--- config.mk ---
export PLATFORM = asap7
export DESIGN_NAME = byte_serializer
export DESIGN_NICKNAME = d
export VERILOG_FILES = /design/src/rtl/byte_serializer_pkg.sv /design/src/rtl/word_hold_buf.sv /design/src/rtl/byte_serializer.sv
export SDC_FILE = /design/constraint.sdc
export NUM_CORES = 1
export LEC_CHECK = 0
export BUFFER_PORTS_ARGS = -buffer_cell BUFx2_ASAP7_75t_R
export CORE_MARGIN = 1.2
export CORE_UTILIZATION = 54
export CORNER = WC
export CTS_BUF_LIST = BUFx8_ASAP7_75t_R
export CTS_CLUSTER_DIAMETER = 15
export CTS_CLUSTER_SIZE = 16
export DETAILED_ROUTE_END_ITERATION = 7
export GPL_TIMING_DRIVEN = 1
export PLACE_DENSITY = 0.79
export SLEW_MARGIN = 20
export SYNTH_ARGS = -nofsm -noshare
export SYNTH_HDL_FRONTEND = slang
export SYNTH_HIERARCHICAL = 1
export SYNTH_MINIMUM_KEEP_SIZE = 0
export SYNTH_SLANG_ARGS = --single-unit
--- constraint.sdc ---
# times in ps, capacitances in fF
create_clock -name clk -period 407 [get_ports clk]
set_clock_uncertainty 20 [all_clocks]
set_input_delay 101.75 -clock clk [delete_from_list [all_inputs] [get_ports clk]]
set_output_delay 101.75 -clock clk [all_outputs]
set_load 5 [all_outputs]
--- src/rtl/byte_serializer_pkg.sv ---
// Shared types and defaults for the byte serializer slice.
// No logic here: state encoding and the default word width only.
// No flow control of its own.
package byte_serializer_pkg;

   // Default parallel word width.
   localparam int DATA_W_DEF = 8;

   // Serializer FSM state encoding.
   typedef enum logic {
      IDLE  = 1'b0,
      SHIFT = 1'b1
   } state_e;

endpackage : byte_serializer_pkg

--- src/rtl/word_hold_buf.sv ---
// One-entry word buffer that parks a word accepted while another is shifting.
// Latency: a write is visible on dat_o/full_o the cycle after the write edge.
// No internal backpressure: the owner gates writes with full_o.
module word_hold_buf #(
   parameter int W = 8
) (
   input  logic         clk,
   input  logic         reset,
   input  logic         wr_i,
   input  logic [W-1:0] wr_dat_i,
   input  logic         pop_i,
   output logic [W-1:0] dat_o,
   output logic         full_o
);

   logic [W-1:0] dat_q, dat_d;
   logic         full_q, full_d;

   // Next-state: a write wins over a pop; a pop only clears the full flag.
   always_comb begin
      dat_d  = dat_q;
      full_d = full_q;
      if (wr_i) begin
         dat_d  = wr_dat_i;
         full_d = 1'b1;
      end else if (pop_i) begin
         full_d = 1'b0;
      end
   end

   // Buffer registers with synchronous reset.
   always_ff @(posedge clk) begin
      if (reset) begin
         dat_q  <= '0;
         full_q <= 1'b0;
      end else begin
         dat_q  <= dat_d;
         full_q <= full_d;
      end
   end

   assign dat_o  = dat_q;
   assign full_o = full_q;

endmodule : word_hold_buf

--- src/rtl/byte_serializer.sv ---
// Parallel-to-serial converter with a one-word hold buffer for gapless back-to-back words.
// Latency: first bit on dout_bit one cycle after accept; later bits advance on bit_tick.
// Backpressure: din_ready drops only while the hold buffer is occupied (register-decoded).
module byte_serializer
   import byte_serializer_pkg::*;
#(
   parameter int DATA_W    = DATA_W_DEF,
   parameter int MSB_FIRST = 1
) (
   input  logic              clk,
   input  logic              reset,
   input  logic [DATA_W-1:0] din,
   input  logic              din_valid,
   output logic              din_ready,
   input  logic              bit_tick,
   output logic              dout_bit,
   output logic              dout_valid,
   output logic              dout_last
);

   localparam int                CNT_W    = (DATA_W > 1) ? $clog2(DATA_W) : 1;
   localparam logic [CNT_W-1:0]  LAST_CNT = CNT_W'(DATA_W - 1);

   state_e              state_q, state_d;
   logic [DATA_W-1:0]   shreg_q, shreg_d;
   logic [CNT_W-1:0]    cnt_q, cnt_d;

   logic                accept;
   logic                hold_wr, hold_pop, hold_full;
   logic [DATA_W-1:0]   hold_dat;

   word_hold_buf #(.W(DATA_W)) u_hold (
      .clk      (clk),
      .reset    (reset),
      .wr_i     (hold_wr),
      .wr_dat_i (din),
      .pop_i    (hold_pop),
      .dat_o    (hold_dat),
      .full_o   (hold_full)
   );

   assign din_ready = ~hold_full;
   assign accept    = din_valid & din_ready;

   // Next-state: load from IDLE, shift on tick, and at end of word prefer the
   // held word, then a same-cycle accept, so consecutive words leave no gap bit.
   always_comb begin
      state_d  = state_q;
      shreg_d  = shreg_q;
      cnt_d    = cnt_q;
      hold_wr  = 1'b0;
      hold_pop = 1'b0;
      case (state_q)
         IDLE: begin
            if (accept) begin
               shreg_d = din;
               cnt_d   = '0;
               state_d = SHIFT;
            end
         end
         SHIFT: begin
            if (bit_tick && (cnt_q == LAST_CNT)) begin
               cnt_d = '0;
               if (hold_full) begin
                  shreg_d  = hold_dat;
                  hold_pop = 1'b1;
               end else if (accept) begin
                  shreg_d = din;
               end else begin
                  shreg_d = '0;
                  state_d = IDLE;
               end
            end else begin
               if (bit_tick) begin
                  shreg_d = (MSB_FIRST != 0) ? (shreg_q << 1) : (shreg_q >> 1);
                  cnt_d   = cnt_q + CNT_W'(1);
               end
               // hold_full implies no accept, so this never overwrites a held word.
               if (accept) begin
                  hold_wr = 1'b1;
               end
            end
         end
         default: begin
            state_d = IDLE;
         end
      endcase
   end

   // State, shift register and bit counter with synchronous reset.
   always_ff @(posedge clk) begin
      if (reset) begin
         state_q <= IDLE;
         shreg_q <= '0;
         cnt_q   <= '0;
      end else begin
         state_q <= state_d;
         shreg_q <= shreg_d;
         cnt_q   <= cnt_d;
      end
   end

   assign dout_valid = (state_q == SHIFT);
   assign dout_last  = dout_valid && (cnt_q == LAST_CNT);
   assign dout_bit   = dout_valid &
                       ((MSB_FIRST != 0) ? shreg_q[DATA_W-1] : shreg_q[0]);

endmodule : byte_serializer

==> impl_metrics.toml, run 1 <==
[floorplanning]
dieArea_um2 = 65.5
initial_utilization_pct = 57.7
dieWidth_um = 8.09
io_pins = 16
die_y_um = 8.09
row_count = 20
coreArea_um2 = 30.3

[final_layout]
fill_cells = 172
nets = 182
antenna_cells = 0
area_growth_pct = 18.2
stdcell_count = 209
fin_area_um2 = 20.7
layout-drive-gt1-share_pct = 40.2

[place]
postPlaceCellArea_um2 = 19.6
gp_congestion = 0.482
dpl.cell_count = 200
portBuffers = 15
hpwl_um = 244

[synthesis]
synth_seq_cells = 21
syn_inst = 142
post-synth-top-count-cell = "DFFHQNx1"
synth.top_cells.by_area = "DFFHQNx1 35%, NOR2x1 8.5%, OA21x2 7.6%"
syn-cell-area_um2 = 17.5
synth_area_per_cell_um2 = 0.123
yosys_warnings = 33
yosysTopAreaCell = "DFFHQNx1"
synthArstFlopShare_pct = 0
synth_common_cells = "21 x DFFHQNx1, 17 x INVx1, 17 x NOR2x1, 13 x OA21x2"
ys.flop_type = "DFFHQNx1"
synth_cell_types = 26
yosysSeqAreaShare_pct = 35.0
synth_nets = 154
synth_top_area_share_pct = 35.0

[drt]
final_antenna_net_count = 0
drc = 0
vias = 1329
routed_wl_um = 320
drt-wirelength-per-cell_um = 1.53
drt_iter0_markers = 21
drtPass1Iterations = 2
viasPerCell = 6.36

[critical_path]
critPathCaptureType = "output pin"
crit_type = "register to output pin"
r2r_setup_slack_ps = 10
crit_fanout = 4
critical-path-max-stage-delay_ps = 106
cp-start-kind = "register"
required_ps = 285
cp.arrival_ps = 292
crit_chain = "OR4x1 -> INVx1 -> BUFx3"
critPathSlowestCell = "DFFHQNx2"

[sta]
hold_viol = 0
finalSetupTns_ps = -6.68
maxSlewHeadroom_pct = 63.9
rsz0062_at_grt = "true"
drv_slew = 0
max_freq_ghz = 2.42
setup_slack_ps = -6.68
setup_viol = 1
layout_min_cycle_time_ps = 414
post-route-period-util_pct = 102
worst_slew_pin_slew_ps = 116

[power]
p_leak_nw = 260
switching_share_pct = 27.5
clkPwrFrac_pct = 32.6
ir_worst_vdd_v = 0.00425
p_per_area_nw_per_um2 = 5600
p_sw_uw = 31.8
power_frac_comb_pct = 19.8
p_int_uw = 83.8
power_frac_seq_pct = 47.6

[flow_run]
max_cap_viol_count = 0

[clock_tree]
clock_latency_ps = 65
clk_pin_slew_ps = 25
cts_buffers = 3
hold_buffers = 0
clk_path_buf_depth = 2
clock-sinks = 21
htreeDepth = 1
cts_tree = "done"
clock-root-buffer = "BUFx8"

[grt]
grt_usage_pct = 6.29
grt-ovfl-total = 0
grt_pass1_vias = 1294
grt_max_degree = 18
grt_pass1_wl_um = 548

[status]
violations = "setup timing"
status = "finished, violations left"

[hold_path]
hold_class = "input port to register"
==> power groups by stage <==
stage	clock, mW	sequential (mW)	combinational [mW]
2_1_floorplan	0	0.0565	0.0185
3_3_place_gp	0	0.0570	0.0217
3_5_place_dp	0	0.0570	0.0219
4_1_cts	0.0377	0.0552	0.0227
5_1_grt	0.0394	0.0554	0.0241
6_report	0.0378	0.0552	0.0229
==> per-stage QoR <==
stage                     setup WS (ps)  utilization (%)  power, mW  hold WS (ps)
after global routing              -15.4             68.2      0.119          43.2
after global placement            -1.21             64.7     0.0787          57.5
final                             -6.68             68.2      0.116          42.3
after detailed placement          -2.62             64.7     0.0789          58.1
after floorplan                    11.9                -     0.0750          53.3
after CTS                         -8.63             67.7      0.116          42.5
==> cell type report <==
| cell class | instances | area [um2] | share of cell area (%) |
|---|---|---|---|
| flip-flops and latches | 21 | 6.14 | 29.7 |
| inverters | 20 | 0.962 | 4.65 |
| clock inverters | 1 | 0.0875 | 0.423 |
| clock buffers | 3 | 0.525 | 2.54 |
| repair buffers | 29 | 2.14 | 10.4 |
| multi-input cells | 95 | 9.67 | 46.7 |
| well taps | 40 | 1.17 | 5.64 |
==> cells by family after synthesis <==
family                 after synthesis  synth area share [%]
AOI/OAI and AO/OA                   41                  26.9
DFF                                 21                  35.0
buffers and inverters               26                  10.2
and+or+nand+nor                     54                  27.9
==> registers in the layout (all words and copies together) (netlist names) <==
name           flops
cnt_q              3
u_hold/full_o      1
shreg_q            8
u_hold/dat_o       8
dout_valid         1
==> worst max-delay path, delay by kind of cell, from the launching register on <==
family        cells  cell delay, ps
flops             1             106
simple gates      1              67
buf+inv           2              53
==> what timing repair did <==
action | 4_1_cts | 5_1_grt
setup endpoints to repair | 2 | 3
pin swaps | 1 | 1
setup buffers | 4 | 1
gates resized for setup | 2 | 2
==> layer usage <==
| layer | wire length (um) | up-vias | share of wire (%) | global-route usage [%] |
|---|---|---|---|---|
| M1 | - | 535 | - | - |
| M2 | 113 | 706 | 35 | 12.9 |
| M3 | 165 | 75 | 52 | 12.9 |
| M4 | 31 | 13 | 9.7 | 2.71 |
| M5 | 11 | 0 | 3.4 | 2.02 |
| M6 | 0 | 0 | 0 | 0 |
| M7 | 0 | - | 0 | 0 |
==> final timing paths <==
path	startpoint	endpoint	depth (start not counted)
worst max register to register	cnt_q[1]	u_hold/dat_o[7]	5
worst max-delay path	dout_valid	dout_last	3
worst min-delay path	reset	cnt_q[0]	2
worst min register to register	shreg_q[2]	shreg_q[2]	1
==> layout by cell type (no fill, tap or decap) <==
cell type / netlist / routed
BUFx2: 0 / 27
DFFHQNx1: 21 / 20
INVx1: 17 / 17
NOR2x1: 17 / 16
OA21x2: 13 / 13
AND2x2: 10 / 10
AND3x1: 10 / 9
AO21x1: 9 / 9
OR3x1: 8 / 8
AOI21x1: 5 / 5
AO32x1: 4 / 4
NAND2x1: 3 / 3
AOI22x1: 3 / 3
OAI22x1: 3 / 3
BUFx8: 0 / 3
INVx4: 1 / 2
AND2x4: 2 / 2
AOI211x1: 2 / 2
OR2x2: 2 / 2
BUFx3: 3 / 2
INVx2: 1 / 1
OR4x1: 1 / 1
INVx3: 1 / 1
NOR2x2: 0 / 1
OR4x2: 1 / 1
AND3x2: 0 / 1
OA211x2: 1 / 1
AOI221x1: 1 / 1
DFFHQNx2: 0 / 1
Note: power is estimated with default switching activity, not from simulation.
==> run 2, diff against run 1 <==
--- a/config.mk
+++ b/config.mk
@@ -5,9 +5,11 @@
 export SDC_FILE = /design/constraint.sdc
 export NUM_CORES = 1
 export LEC_CHECK = 0
+export ABC_AREA = 1
 export BUFFER_PORTS_ARGS = -buffer_cell BUFx2_ASAP7_75t_R
+export CAP_MARGIN = 5
 export CORE_MARGIN = 1.2
-export CORE_UTILIZATION = 54
+export CORE_UTILIZATION = 55
 export CORNER = WC
 export CTS_BUF_LIST = BUFx8_ASAP7_75t_R
 export CTS_CLUSTER_DIAMETER = 15
==> run 2 against run 1 <==
Power rose by 7.5%. Die area is 15% higher. Sequential share of layout area down 5.0 points. Critical path depth increased by 1. Fmax increased by 5.2%. Non-clock buffer count grew 1. Clock power fell by 2%. The flow now finishes without violations. Via count rose by 1.7%. Count of clock-buffer cells in the layout is the same.
==> impl_metrics.toml, run 2 <==
[clock_tree]
htreeDepth = 1
cts_tree = "done"
clock_latency_ps = 65
clk_pin_slew_ps = 25
clock-sinks = 21
clock-root-buffer = "BUFx8"
clk_path_buf_depth = 2
cts_buffers = 3

[grt]
grt_usage_pct = 5.72
grt_pass1_vias = 1355
grt_max_degree = 14
grt-ovfl-total = 0
grt_pass1_wl_um = 577

[place]
place_ws_ps = 18.3
gp_congestion = 0.470
portBuffers = 15
hpwl_um = 277

[sta]
maxSlewHeadroom_pct = 73.2
drv_slew = 0
holdWs_ps = 52.0
setup_slack_ps = 13.9
hold_viol = 0
max_freq_ghz = 2.54
rsz0062_at_grt = "false"
worst_slew_pin_slew_ps = 85.7
finalSetupTns_ps = 0
setup_viol = 0
post-route-period-util_pct = 96.6
layout_min_cycle_time_ps = 393

[power]
p_leak_nw = 319
p_total_uw = 125
ir_worst_vdd_v = 0.00222
p_per_area_nw_per_um2 = 5000

[critical_path]
cp-start-kind = "register"
crit_chain = "NOR2x2 -> NAND2x2 -> NOR2x1 -> BUFx3"
rr_worst_depth = 8
crit-reg2reg-launch = "cnt_q[0]"
r2r_setup_slack_ps = 29
required_ps = 285
crit_type = "register to output pin"
path_buf_inv = 1
crit_family = "flip-flops"
r2r-end = "u_hold/dat_o[3]"
cp.arrival_ps = 271
critical-path-max-stage-delay_ps = 93
crit_fanout = 4
critPathCaptureType = "output pin"
critPathSlowestCell = "DFFHQNx1"

[drt]
viasPerCell = 5.70
drt-wirelength-per-cell_um = 1.34
drtPass1Iterations = 2
drc = 0
routed_wl_um = 318
vias = 1352
drt_iter0_markers = 19
final_antenna_net_count = 0

[status]
status = "complete, no violations"

[floorplanning]
initial_utilization_pct = 58.5
row_count = 22
io_pins = 16
dieArea_um2 = 75.1
die_y_um = 8.67
dieWidth_um = 8.67
coreArea_um2 = 36.9

[hold_path]
hold_end = "u_hold/dat_o[6]"
hold_depth = 3
hold_class = "input port to register"
min_from = "din[6]"

[synthesis]
synth_common_cells = "27 x AOI21x1, 21 x DFFHQNx1, 20 x NAND2x1, 19 x INVx1, 14 x OAI21x1"
synth_cell_types = 25
syn-cell-area_um2 = 21.6
ys.flop_type = "DFFHQNx1"
synth_top_area_share_pct = 28.4
post-synth-top-count-cell = "AOI21x1"
synth.top_cells.by_area = "DFFHQNx1 28%, AOI21x1 15%, NAND2x1 8.1%"
synth_area_per_cell_um2 = 0.130
yosysTopAreaCell = "DFFHQNx1"
synthArstFlopShare_pct = 0
syn_inst = 166
synth_nets = 178
yosys_warnings = 33
yosysSeqAreaShare_pct = 28.4
synth_seq_cells = 21

[final_layout]
layout_common_cells = "27 x AOI21x1, 26 x BUFx2, 20 x NAND2x1, 20 x DFFHQNx1, 17 x INVx1"
final_common_cell = "AOI21x1"
final_core_util_pct = 67.5
area_growth_pct = 15.3
nets = 206
antenna_cells = 0
fill_cells = 185
layout-drive-gt1-share_pct = 39.4

[flow_run]
max_cap_viol_count = 0
## run 2: cell types whose count changed after synthesis, sizes merged, moves of 3 or more
| cell | previous run | this run |
|---|---|---|
| INV | 20 | 29 |
| NAND2 | 3 | 32 |
| OAI21 | 0 | 14 |
| OA21 | 13 | 2 |
| NOR2 | 17 | 8 |
| AND3 | 10 | 2 |
| AOI21 | 5 | 27 |
| AND2 | 12 | 7 |
| AOI22 | 3 | 0 |
| AO32 | 4 | 0 |
| OR3 | 8 | 3 |
| AO21 | 9 | 6 |
## run 2: worst max-delay path by stage
stage          startpoint               to  cells past startpoint
2_1_floorplan    cnt_q[0]  u_hold/dat_o[0]                      6
3_3_place_gp     cnt_q[1]        dout_last                      4
3_5_place_dp     cnt_q[1]        dout_last                      4
4_1_cts          cnt_q[0]        dout_last                      4
5_1_grt          cnt_q[0]        dout_last                      4
6_report         cnt_q[0]        dout_last                      4
## run 2: repair_timing
action | 4_1_cts | 5_1_grt
setup buffers | 3 | 2
gates cloned | 0 | 0
resized for setup | 5 | 1
pin swaps | 2 | 1
hold buffers | 0 | 0
endpoints found under the setup margin | 3 | 2
## run 2: where the power goes
part / internal (mW) / total (mW) / leakage, nW / switching [mW]
clock: 0.0206 / 0.0370 / 11.3 / 0.0163
sequential: 0.0529 / 0.0559 / 57.0 / 0.00291
combinational: 0.0122 / 0.0317 / 250 / 0.0193
## run 2: final cells by class
cell class / count / area (um2) / share of cell area, %
Sequential cell: 21 / 6.14 / 24.6
Tap cell: 44 / 1.28 / 5.15
Clock inverter: 1 / 0.0875 / 0.351
Timing Repair Buffer: 30 / 2.33 / 9.37
Multi-Input combinational cell: 108 / 11.9 / 47.8
Clock buffer: 3 / 0.525 / 2.11
Inverter: 30 / 2.62 / 10.5
## run 2: worst min-delay path, stage by stage
cell and delay, ps:
BUFx2 26, NAND2x1 16, AOI21x1 14
## run 2: cells by family (layout without fill, tap and decap cells)
logic type | Yosys count | after routing | share of synthesized area, %
AOI/OAI and AO/OA | 53 | 53 | 28.1
DFF | 21 | 21 | 28.4
and+or+nand+nor | 55 | 55 | 26.2
buffers and inverters | 37 | 64 | 17.4
## run 2: metal layers
metal	vias up	track usage [%]	wire length, um
M7	-	0	0
M6	0	0	0
M5	2	1.79	12
M4	15	1.82	19
M3	45	11.6	159
M2	714	12.4	126
M1	576	-	-
## run 2: through the flow
step / cell area (um2) / instances
global route: 24.9 / 237
CTS: 24.7 / 235
floorplan: 21.7 / 166
global placement: 23.7 / 228
finish: 24.9 / 237
detailed placement: 23.7 / 228
